File: config.mk
export PLATFORM = ihp-sg13g2
export DESIGN_NAME = quad_decoder
export DESIGN_NICKNAME = d
export VERILOG_FILES = /design/src/rtl/quad_decoder.sv
export SDC_FILE = /design/constraint.sdc
export NUM_CORES = 1
export LEC_CHECK = 0
export BUFFER_PORTS_ARGS = -buffer_cell sg13g2_buf_2
export CORE_ASPECT_RATIO = 1.5
export CORE_MARGIN = 25
export CORE_UTILIZATION = 30
export CTS_BUF_LIST = sg13g2_buf_8
export CTS_CLUSTER_DIAMETER = 150
export DETAILED_ROUTE_END_ITERATION = 6
export PLACE_DENSITY_LB_ADDON = 0.08
export SKIP_CTS_REPAIR_TIMING = 1
export SLEW_MARGIN = 20
export SYNTH_ARGS = -nofsm -noshare
export SYNTH_HDL_FRONTEND = slang
export SYNTH_SLANG_ARGS = --single-unit
File: constraint.sdc
create_clock -name clk -period 1.3 [get_ports clk]
set_clock_uncertainty 0.05 [all_clocks]
set_input_delay 0 -clock clk [delete_from_list [all_inputs] [get_ports clk]]
set_output_delay 0 -clock clk [all_outputs]
set_load 0.03 [all_outputs]
File: src/rtl/quad_decoder.sv
`default_nettype none
// ============================================================================
// Module   : quad_decoder
// Purpose  : Receive-side quadrature (A/B) decoder. Synchronizes and
//            debounces the asynchronous encoder phases, decodes Gray-code
//            transitions into step/direction events and drives a WIDTH-bit
//            wrapping up/down position counter. Illegal double transitions
//            raise a sticky error flag instead of counting.
// Ports    : clk      - system clock, all logic on posedge
//            rst      - synchronous active-high reset
//            a, b     - encoder phases A/B (asynchronous)
//            z        - index pulse (asynchronous), only with QUAD_INDEX_EN
//            load     - one-cycle preset strobe, cont <= load_val
//            load_val - preset value
//            clr_err  - clears the sticky err flag
//            cont     - position count
//            step     - one-cycle pulse per accepted legal transition
//            ud       - direction of last legal step (1 = up, 0 = down)
//            err      - sticky illegal-transition flag
// Options  : define QUAD_INDEX_EN to add the z index input; a filtered
//            rising edge of z zeroes cont (below load, above counting).
// Revision : 1.0 - initial release
// ============================================================================
module quad_decoder #(
    parameter int WIDTH       = 8,
    parameter int SYNC_STAGES = 2,
    parameter int FILTER_LEN  = 3
) (
    input  logic             clk,
    input  logic             rst,
    input  logic             a,
    input  logic             b,
`ifdef QUAD_INDEX_EN
    input  logic             z,
`endif
    input  logic             load,
    input  logic [WIDTH-1:0] load_val,
    input  logic             clr_err,
    output logic [WIDTH-1:0] cont,
    output logic             step,
    output logic             ud,
    output logic             err
);

    // Channel vector layout: bit1 = A, bit0 = B, bit2 = Z (when present).
`ifdef QUAD_INDEX_EN
    localparam int c_CH_W = 3;
`else
    localparam int c_CH_W = 2;
`endif

    localparam int                 c_CNT_W    = $clog2(FILTER_LEN + 1);
    localparam logic [c_CNT_W-1:0] c_CNT_ONE  = c_CNT_W'(1);
    localparam logic [c_CNT_W-1:0] c_CNT_FULL = c_CNT_W'(FILTER_LEN);

    localparam logic [0:0] c_ST_UNPRIMED = 1'b0;
    localparam logic [0:0] c_ST_TRACK    = 1'b1;

    // Map a Gray-coded {a,b} pair to its position in the up sequence
    // 00 -> 01 -> 11 -> 10, so a modulo-4 difference classifies a move.
    function automatic logic [1:0] f_pos(input logic [1:0] ab);
        return {ab[1], ab[1] ^ ab[0]};
    endfunction

    logic [c_CH_W-1:0]  w_pins;
    logic [c_CH_W-1:0]  r_sync [SYNC_STAGES];
    logic [c_CH_W-1:0]  w_cand;
    logic [c_CH_W-1:0]  r_cand;
    logic [c_CNT_W-1:0] r_cnt;
    logic [c_CH_W-1:0]  r_filt;
    logic               w_accept;
    logic [1:0]         w_delta;

    logic [0:0]         r_state;
    logic [0:0]         w_state_nxt;
    logic [c_CH_W-1:0]  w_filt_nxt;
    logic [WIDTH-1:0]   r_cont;
    logic [WIDTH-1:0]   w_cont_nxt;
    logic               r_step;
    logic               w_step_nxt;
    logic               r_ud;
    logic               w_ud_nxt;
    logic               r_err;
    logic               w_err_nxt;

`ifdef QUAD_INDEX_EN
    assign w_pins = {z, a, b};
`else
    assign w_pins = {a, b};
`endif

    // Input synchronizer chains, one column per channel.
    always_ff @(posedge clk) begin
        if (rst) begin
            for (int i = 0; i < SYNC_STAGES; i++) begin
                r_sync[i] <= '0;
            end
        end else begin
            r_sync[0] <= w_pins;
            for (int i = 1; i < SYNC_STAGES; i++) begin
                r_sync[i] <= r_sync[i-1];
            end
        end
    end

    assign w_cand = r_sync[SYNC_STAGES-1];

    // Stability filter: r_cnt holds how many consecutive edges have seen
    // the value now in r_cand. A value is accepted on the edge after it has
    // been seen FILTER_LEN times, which makes the pin-to-output latency
    // exactly SYNC_STAGES + FILTER_LEN cycles.
    always_ff @(posedge clk) begin
        if (rst) begin
            r_cand <= '0;
            r_cnt  <= '0;
        end else begin
            r_cand <= w_cand;
            if (w_cand != r_cand) begin
                r_cnt <= c_CNT_ONE;
            end else if (r_cnt != c_CNT_FULL) begin
                r_cnt <= r_cnt + c_CNT_ONE;
            end
        end
    end

    assign w_accept = (r_cnt == c_CNT_FULL) && (r_cand != r_filt);
    assign w_delta  = f_pos(r_cand[1:0]) - f_pos(r_filt[1:0]);

    // State and output registers.
    always_ff @(posedge clk) begin
        if (rst) begin
            r_state <= c_ST_UNPRIMED;
            r_filt  <= '0;
            r_cont  <= '0;
            r_step  <= 1'b0;
            r_ud    <= 1'b1;
            r_err   <= 1'b0;
        end else begin
            r_state <= w_state_nxt;
            r_filt  <= w_filt_nxt;
            r_cont  <= w_cont_nxt;
            r_step  <= w_step_nxt;
            r_ud    <= w_ud_nxt;
            r_err   <= w_err_nxt;
        end
    end

    // Next-state and output decode.
    always_comb begin
        w_state_nxt = r_state;
        w_filt_nxt  = r_filt;
        w_cont_nxt  = r_cont;
        w_step_nxt  = 1'b0;
        w_ud_nxt    = r_ud;
        w_err_nxt   = clr_err ? 1'b0 : r_err;

        case (r_state)
            c_ST_UNPRIMED: begin
                // First accepted value only establishes the reference phase.
                if (w_accept) begin
                    w_filt_nxt  = r_cand;
                    w_state_nxt = c_ST_TRACK;
                end
            end
            c_ST_TRACK: begin
                if (w_accept) begin
                    w_filt_nxt = r_cand;
                    case (w_delta)
                        2'd1: begin
                            w_step_nxt = 1'b1;
                            w_ud_nxt   = 1'b1;
                            w_cont_nxt = r_cont + 1'b1;
                        end
                        2'd3: begin
                            w_step_nxt = 1'b1;
                            w_ud_nxt   = 1'b0;
                            w_cont_nxt = r_cont - 1'b1;
                        end
                        2'd2: begin
                            // Both phases moved at once: direction unknown.
                            w_err_nxt = 1'b1;
                        end
                        default: begin
                            // A/B unchanged (only the index channel moved).
                        end
                    endcase
`ifdef QUAD_INDEX_EN
                    if (r_cand[2] && !r_filt[2]) begin
                        w_cont_nxt = '0;
                    end
`endif
                end
            end
            default: begin
                w_state_nxt = c_ST_UNPRIMED;
            end
        endcase

        // Preset overrides any counting or index clear in the same cycle.
        if (load) begin
            w_cont_nxt = load_val;
        end
    end

    assign cont = r_cont;
    assign step = r_step;
    assign ud   = r_ud;
    assign err  = r_err;

endmodule
`default_nettype wire

==> results.py, run 1 <==
metrics = {
    "power_and_ir_drop": {
        "swShare_pct": 17.79,
        "p_per_area_nw_per_um2": 528.7,
        "seq_power_share_pct": 61.6,
        "vdd_drop_max_mv": 5.702,
        "cellInternalPower_mw": 1.298,
        "clock_power_share_pct": 29.6,
        "leakagePower_nw": 298.7,
        "combPwrFrac_pct": 8.8,
        "switching_power_uw": 281.0,
    },
    "critical_path": {
        "worstReg2RegEnd": "cont[5]$_SDFFE_PP0P_",
        "critPathMaxStageDelay_ns": 0.23,
        "critPathKind": "flip-flop to flip-flop",
        "path_common_cell": "nor4_2",
        "reg2reg_from": "r_filt[1]$_SDFFE_PP0P_",
        "worstPathArrival_ns": 1.18,
        "reg2reg_slack_ns": 0.08,
        "worstPathRequired_ns": 1.25,
        "slowest_stage": "dfrbpq_1",
        "cp_cell_sequence": "xor2_1, buf_1, nor4_2, mux2_1, a21oi_1, nor4_2",
        "cp_top_family": "simple AND/OR/NAND/NOR gates",
        "critPathBufInv": 1,
        "crit_fanout": 5,
        "startpoint_type": "flip-flop",
        "r2r_cells": 6,
        "end_kind": "flip-flop",
    },
    "placement": {
        "pre_cts_ws_ns": -0.08325,
        "placed_area_sq_um": 2722,
        "routabilityCongestion": 0.4702,
        "hpwl_um": 3796,
        "portBuffers": 24,
    },
    "layout": {
        "n_fill_cell": 489,
        "nets": 220,
        "final_cell_area_sq_um": 2987,
        "syn2layout_area_growth_pct": 27.40,
        "antenna_cells": 0,
        "fin_util_pct": 39.45,
        "drive_gt1_share_pct": 23.79,
    },
    "logic_synthesis": {
        "yosysWarnings": 1,
        "yosysSeqAreaShare_pct": 45.98,
        "ys.flop_type": "dfrbpq_1",
        "synth_top_area_share_pct": 45.98,
        "synth.most_common_cell": "dfrbpq_1",
        "synth_seq_cells": 22,
        "netlist_instances": 136,
        "synthTopCellsByCount": "dfrbpq_1, a21oi_1, nor2_1, o21ai_1, xnor2_1",
        "yosysTopAreaCell": "dfrbpq_1",
        "synthDistinctLibCells": 36,
        "synth_area_leaders": "dfrbpq_1, xnor2_1, nor4_2",
        "syn-mean-instance-area_sq_um": 17.24,
        "syn_area_sq_um": 2344,
    },
    "floorplanning": {
        "io_pins": 25,
        "core_sq_um": 7570,
        "initial_core_util_pct": 30.97,
        "num_rows": 28,
        "die_w_um": 122.2,
        "nWellTaps": 0,
        "dieArea_sq_um": 19340,
        "chipHeight_um": 158.3,
    },
    "sta": {
        "slew_headroom_pct": 89.44,
        "worst_slew_pin_slew_ns": 0.2647,
        "drv_slew": 0,
        "setup_viol": 0,
        "setup_ws_ns": 0.07875,
        "fmax_mhz": 818.8,
        "period_share_pct": 93.94,
        "fin_crit_ns": 1.221,
        "hold_viol": 0,
        "drv_fanout": 0,
    },
    "clock_tree": {
        "clkTransAtPathRegs_ns": 0.03,
        "clkLatencyLatePin_ns": 0.14,
        "htree_num_levels": 2,
        "cts-root-buf": "buf_8",
        "cts_tree": "built",
        "clock_sinks": 22,
        "cts_buffers": 5,
        "cts_buffer_depth": 2,
    },
    "hold_path": {
        "hp-start": "load_val[0]",
        "hold_class": "input port to flip-flop",
        "worstHoldEndpoint": "cont[0]$_SDFFE_PP0P_",
        "hold_path_depth": 3,
    },
    "route": {
        "drtPass1Iterations": 4,
        "drt-initial-drc-count": 96,
        "drc": 0,
        "wl_metal4_um": 210,
        "via_per_inst": 5.437,
        "wl_um": 4806,
        "num_vias": 1120,
        "wl_per_cell_um": 23.33,
        "metal3_length_um": 1626,
        "metal2_length_um": 2969,
        "antenna_left": 0,
    },
    "grt": {
        "overflow": 0,
        "antenna_found_initial": 0,
        "grt_usage_pct": 3.581,
        "grt_pass1_vias": 1051,
        "grt_pass1_wl_um": 7286,
        "grt_max_degree": 9,
    },
    "flow_run": {
        "drv_cap": 0,
    },
    "outcome": {
        "status": "complete, no violations",
    },
}
-- worst max path at each step --
stage | startpoint | to | slack (ns) | cells after the start
floorplan | cont[0]$_SDFFE_PP0P_ | cont[6]$_SDFFE_PP0P_ | 0.11 | 6
global placement | r_cand[0]$_SDFF_PP0_ | cont[6]$_SDFFE_PP0P_ | -0.05 | 6
detailed placement | r_cand[0]$_SDFF_PP0_ | cont[6]$_SDFFE_PP0P_ | -0.08 | 6
CTS | r_cand[0]$_SDFF_PP0_ | cont[6]$_SDFFE_PP0P_ | -0.09 | 6
global route | r_cand[0]$_SDFF_PP0_ | cont[5]$_SDFFE_PP0P_ | -0.01 | 6
finish | r_filt[1]$_SDFFE_PP0P_ | cont[5]$_SDFFE_PP0P_ | 0.08 | 6
-- stage by stage --
step                power (mW)  TNS [ns]  hold slack (ns)  instances
floorplan                1.063         0          0.04013        157
global placement         1.107  -0.06113           0.1053        185
detailed placement       1.110   -0.1900           0.1046        185
CTS                      1.585   -0.2144         -0.04953        192
global route             1.643  -0.01243         0.001985        206
finish                   1.579         0         0.004084        206
-- power groups by stage --
stage / registers (mW) / clock network [mW] / logic [mW]
after floorplan: 0.982 / 0 / 0.0812
after global placement: 0.978 / 0 / 0.129
after detailed placement: 0.978 / 0 / 0.132
after CTS: 0.971 / 0.482 / 0.132
after global routing: 0.976 / 0.513 / 0.153
final: 0.973 / 0.468 / 0.139
-- tightest hold or removal path: stages --
cell	delay (ns)
buf_2	0.06
o21ai_1	0.07
a21oi_1	0.03
-- cells by family after synthesis --
logic type | synth area share [%]
mux | 2.322
buf+inv | 4.799
xor+xnor | 8.050
other cells | 0.3096
flops | 45.98
simple gates | 27.32
compound gates | 11.22
-- state kept, by name, indices dropped and copies added, names as in the netlist --
signal	cells
r_sync	4
r_state	1
r_filt	2
cont	8
step	1
ud	1
r_cand	2
err	1
r_cnt	2
-- placed cells by master, fill, tap and decap left out, drive strengths merged, types with 2 or more instances in the layout --
| cell type | n |
|---|---|
| nand4 | 2 |
| mux2 | 3 |
| nand3 | 7 |
| and4 | 4 |
| nand2 | 6 |
| nor2 | 13 |
| xnor2 | 8 |
| or2 | 4 |
| nand2b | 2 |
| buf | 51 |
| xor2 | 5 |
| nor3 | 2 |
| nor4 | 8 |
| a221oi | 3 |
| tiehi | 22 |
| o21ai | 8 |
| inv | 7 |
| nor2b | 7 |
| a21oi | 13 |
| dfrbpq | 22 |
| dlygate4sd3 | 2 |
-- area by class of cell --
class / count / area (sq um) / area share [%]
multi-input combinational: 102 / 1147 / 38.40
clock inverter: 2 / 10.89 / 0.3645
tie: 22 / 159.7 / 5.346
timing repair buffer: 48 / 437.3 / 14.64
sequential: 22 / 1085 / 36.33
inverter: 5 / 29.03 / 0.9721
clock buffer: 5 / 117.9 / 3.949
-- routing by layer --
metal	up-vias	share of wire, %	track usage (%)
Metal4	0	4.4	0.1232
Metal5	-	0	0
Metal1	622	-	-
Metal2	475	62	10.35
Metal3	23	34	4.545
(Power assumes the default switching activity.)
==> run 2: changes to the inputs <==
--- a/config.mk
+++ b/config.mk
@@ -5,6 +5,7 @@
 export SDC_FILE = /design/constraint.sdc
 export NUM_CORES = 1
 export LEC_CHECK = 0
+export ABC_AREA = 1
 export BUFFER_PORTS_ARGS = -buffer_cell sg13g2_buf_2
 export CORE_ASPECT_RATIO = 1.5
 export CORE_MARGIN = 25
==> run 2 against run 1 <==
The run now ends with negative setup slack unresolved. Area after synthesis is 9.8% lower. Maximum frequency is 15% lower. Synthesized cell count is 0.74% lower. Core utilization is 6.2 points higher. Cell count is 9.7% higher. Largest power group unchanged. Highest routed layer unchanged.
==> results.py, run 2 <==
metrics = {
    "sta": {
        "setup_viol": 4,
        "drv_slew": 0,
        "rsz0062_at_grt": "yes",
        "setup_ws_ns": -0.1386,
        "drv_fanout": 0,
        "slew_headroom_pct": 93.46,
        "timing.hold.ws_ns": 0.009835,
        "fmax_mhz": 695.1,
        "period_share_pct": 110.7,
        "fin_crit_ns": 1.439,
        "worst_slew_pin_slew_ns": 0.1640,
        "hold_viol": 0,
    },
    "flow_run": {
        "drv_cap": 0,
    },
    "hold_path": {
        "hold_class": "input port to flip-flop",
    },
    "clock_tree": {
        "cts_buffer_depth": 2,
        "htree_num_levels": 2,
        "clkLatencyLatePin_ns": 0.14,
        "cts_tree": "built",
        "cts_buffers": 5,
        "cts-root-buf": "buf_8",
        "clkTransAtPathRegs_ns": 0.03,
        "clock_sinks": 22,
    },
    "logic_synthesis": {
        "netlist_instances": 135,
        "synth_area_leaders": "dfrbpq_1, a21oi_1, xnor2_1",
        "synthDistinctLibCells": 19,
        "synthTopCellsByCount": "dfrbpq_1, a21oi_1, inv_1, nand2_1, o21ai_1",
        "yosysTopAreaCell": "dfrbpq_1",
        "synth_top_area_share_pct": 50.99,
        "syn-mean-instance-area_sq_um": 15.66,
        "yosysWarnings": 1,
        "synth.most_common_cell": "dfrbpq_1",
        "ys.flop_type": "dfrbpq_1",
        "synth_seq_cells": 22,
        "yosysSeqAreaShare_pct": 50.99,
        "syn_area_sq_um": 2114,
    },
    "floorplanning": {
        "num_rows": 26,
        "die_w_um": 118.5,
        "dieArea_sq_um": 18110,
        "initial_core_util_pct": 31.78,
        "chipHeight_um": 152.8,
        "io_pins": 25,
        "core_sq_um": 6652,
        "nWellTaps": 0,
    },
    "layout": {
        "largest_reg_flops": 8,
        "syn2layout_area_growth_pct": 43.52,
        "fin_util_pct": 45.61,
        "nets": 240,
        "fin_cells": 226,
        "antenna_cells": 0,
        "max_flop_register": "cont",
        "final_cell_area_sq_um": 3034,
        "drive_gt1_share_pct": 25.66,
        "mostFrequentLayoutCells": "buf_1, buf_2, tiehi, dfrbpq_1, inv_1",
        "reg_top3": "cont x8, r_sync x4",
        "mostFrequentLayoutCell": "buf_1",
    },
    "critical_path": {
        "path_common_cell": "nand2_2",
        "critPathKind": "flip-flop to flip-flop",
        "slowest_stage": "dfrbpq_2",
        "cp_cell_sequence": "xor2_1, nand2_2, buf_8, buf_1, xnor2_1, nand2_2, nand2_2, nand2_2, nand2_2, buf_1, o21ai_1, a21o_1, a21oi_2",
        "crit_fanout": 4,
        "worstPathArrival_ns": 1.40,
        "startpoint_type": "flip-flop",
        "worstPathRequired_ns": 1.27,
        "end_kind": "flip-flop",
        "critPathMaxStageDelay_ns": 0.19,
    },
    "placement": {
        "placed_area_sq_um": 2689,
        "pre_cts_ws_ns": -0.1254,
        "dpl.cell_count": 207,
        "hpwl_um": 3383,
        "portBuffers": 24,
        "routabilityCongestion": 0.5294,
    },
    "outcome": {
        "status": "complete, but fails checks",
        "violations": "negative setup slack",
    },
    "route": {
        "num_vias": 1066,
        "metal2_length_um": 2502,
        "drt-initial-drc-count": 71,
        "antenna_left": 0,
        "wl_um": 4235,
        "metal3_length_um": 1695,
        "drtPass1Iterations": 4,
        "wl_per_cell_um": 18.74,
        "wl_metal4_um": 38,
        "via_per_inst": 4.717,
        "drc": 0,
    },
    "power_and_ir_drop": {
        "p_per_area_nw_per_um2": 528.6,
        "vdd_drop_max_mv": 3.423,
        "leakagePower_nw": 240.3,
    },
    "grt": {
        "grt_pass1_vias": 1040,
        "grt_max_degree": 9,
        "grt_pass1_wl_um": 6480,
        "antenna_found_initial": 0,
        "overflow": 0,
        "grt_usage_pct": 3.322,
    },
}
-- run 2: cell types whose count changed in the layout (fill, tap and decap cells not counted), moves of 5 or more --
cell | previous run | this run
a22oi_1 | 1 | 8
nor2_1 | 12 | 3
buf_1 | 18 | 32
inv_1 | 6 | 15
nor4_2 | 5 | 0
nand2_1 | 5 | 11
nand2_2 | 1 | 9
-- run 2: cell families (layout without fill, tap and decap cells) --
family	after synthesis	in the layout	share of synthesized area, %
AND/OR/NAND/NOR	44	44	17.94
AO/OA/AOI/OAI	38	38	17.58
buffers and inverters	18	88	4.893
XOR/XNOR	12	12	8.242
other	1	22	0.3434
flip-flops	22	22	50.99
-- run 2: where the power goes --
part / switching, mW / internal, mW
registers: 0.0154 / 0.948
logic: 0.0920 / 0.0822
clock network: 0.178 / 0.288
-- run 2: layer usage --
metal | global-route usage, % | share of wire, % | vias to the layer above
Metal1 | - | - | 622
Metal4 | 0 | 0.90 | 0
Metal2 | 8.652 | 59 | 429
Metal5 | 0 | 0 | -
Metal3 | 5.026 | 40 | 15
-- run 2: final timing paths --
kind	cells past startpoint	slack [ns]	to	start
worst min-delay path	3	0.01	err$_SDFF_PP0_	clr_err
worst min register to register	1	0.21	r_sync[0][3]$_SDFF_PP0_	r_sync[0][1]$_SDFF_PP0_
worst max-delay path	13	-0.14	cont[5]$_SDFFE_PP0P_	r_filt[0]$_SDFFE_PP0P_
worst max register to register	13	-0.14	cont[5]$_SDFFE_PP0P_	r_filt[0]$_SDFFE_PP0P_
-- run 2: stage by stage --
step / power, mW / TNS [ns]
global placement: 1.120 / -0.2855
global route: 1.669 / -0.9406
floorplan: 1.063 / -0.2939
CTS: 1.599 / -0.6580
finish: 1.604 / -0.3484
detailed placement: 1.123 / -0.5438
-- run 2: area by class of cell --
type	count	area, sq um
clock buffer	5	117.9
clock inverter	2	10.89
fill	425	3618
inverter	15	85.28
multi-input combinational	94	954.4
sequential	22	1085
tie	22	159.7
timing repair buffer	66	620.5
-- run 2: critical path: cells and delay by family (launching register included) --
family                    cells  cell delay, ns
buffers and inverters         3            0.26
and+or+nand+nor               5            0.33
DFF                           1            0.19
xor gates and xnor gates      2            0.21
AOI/OAI and AO/OA             3            0.26
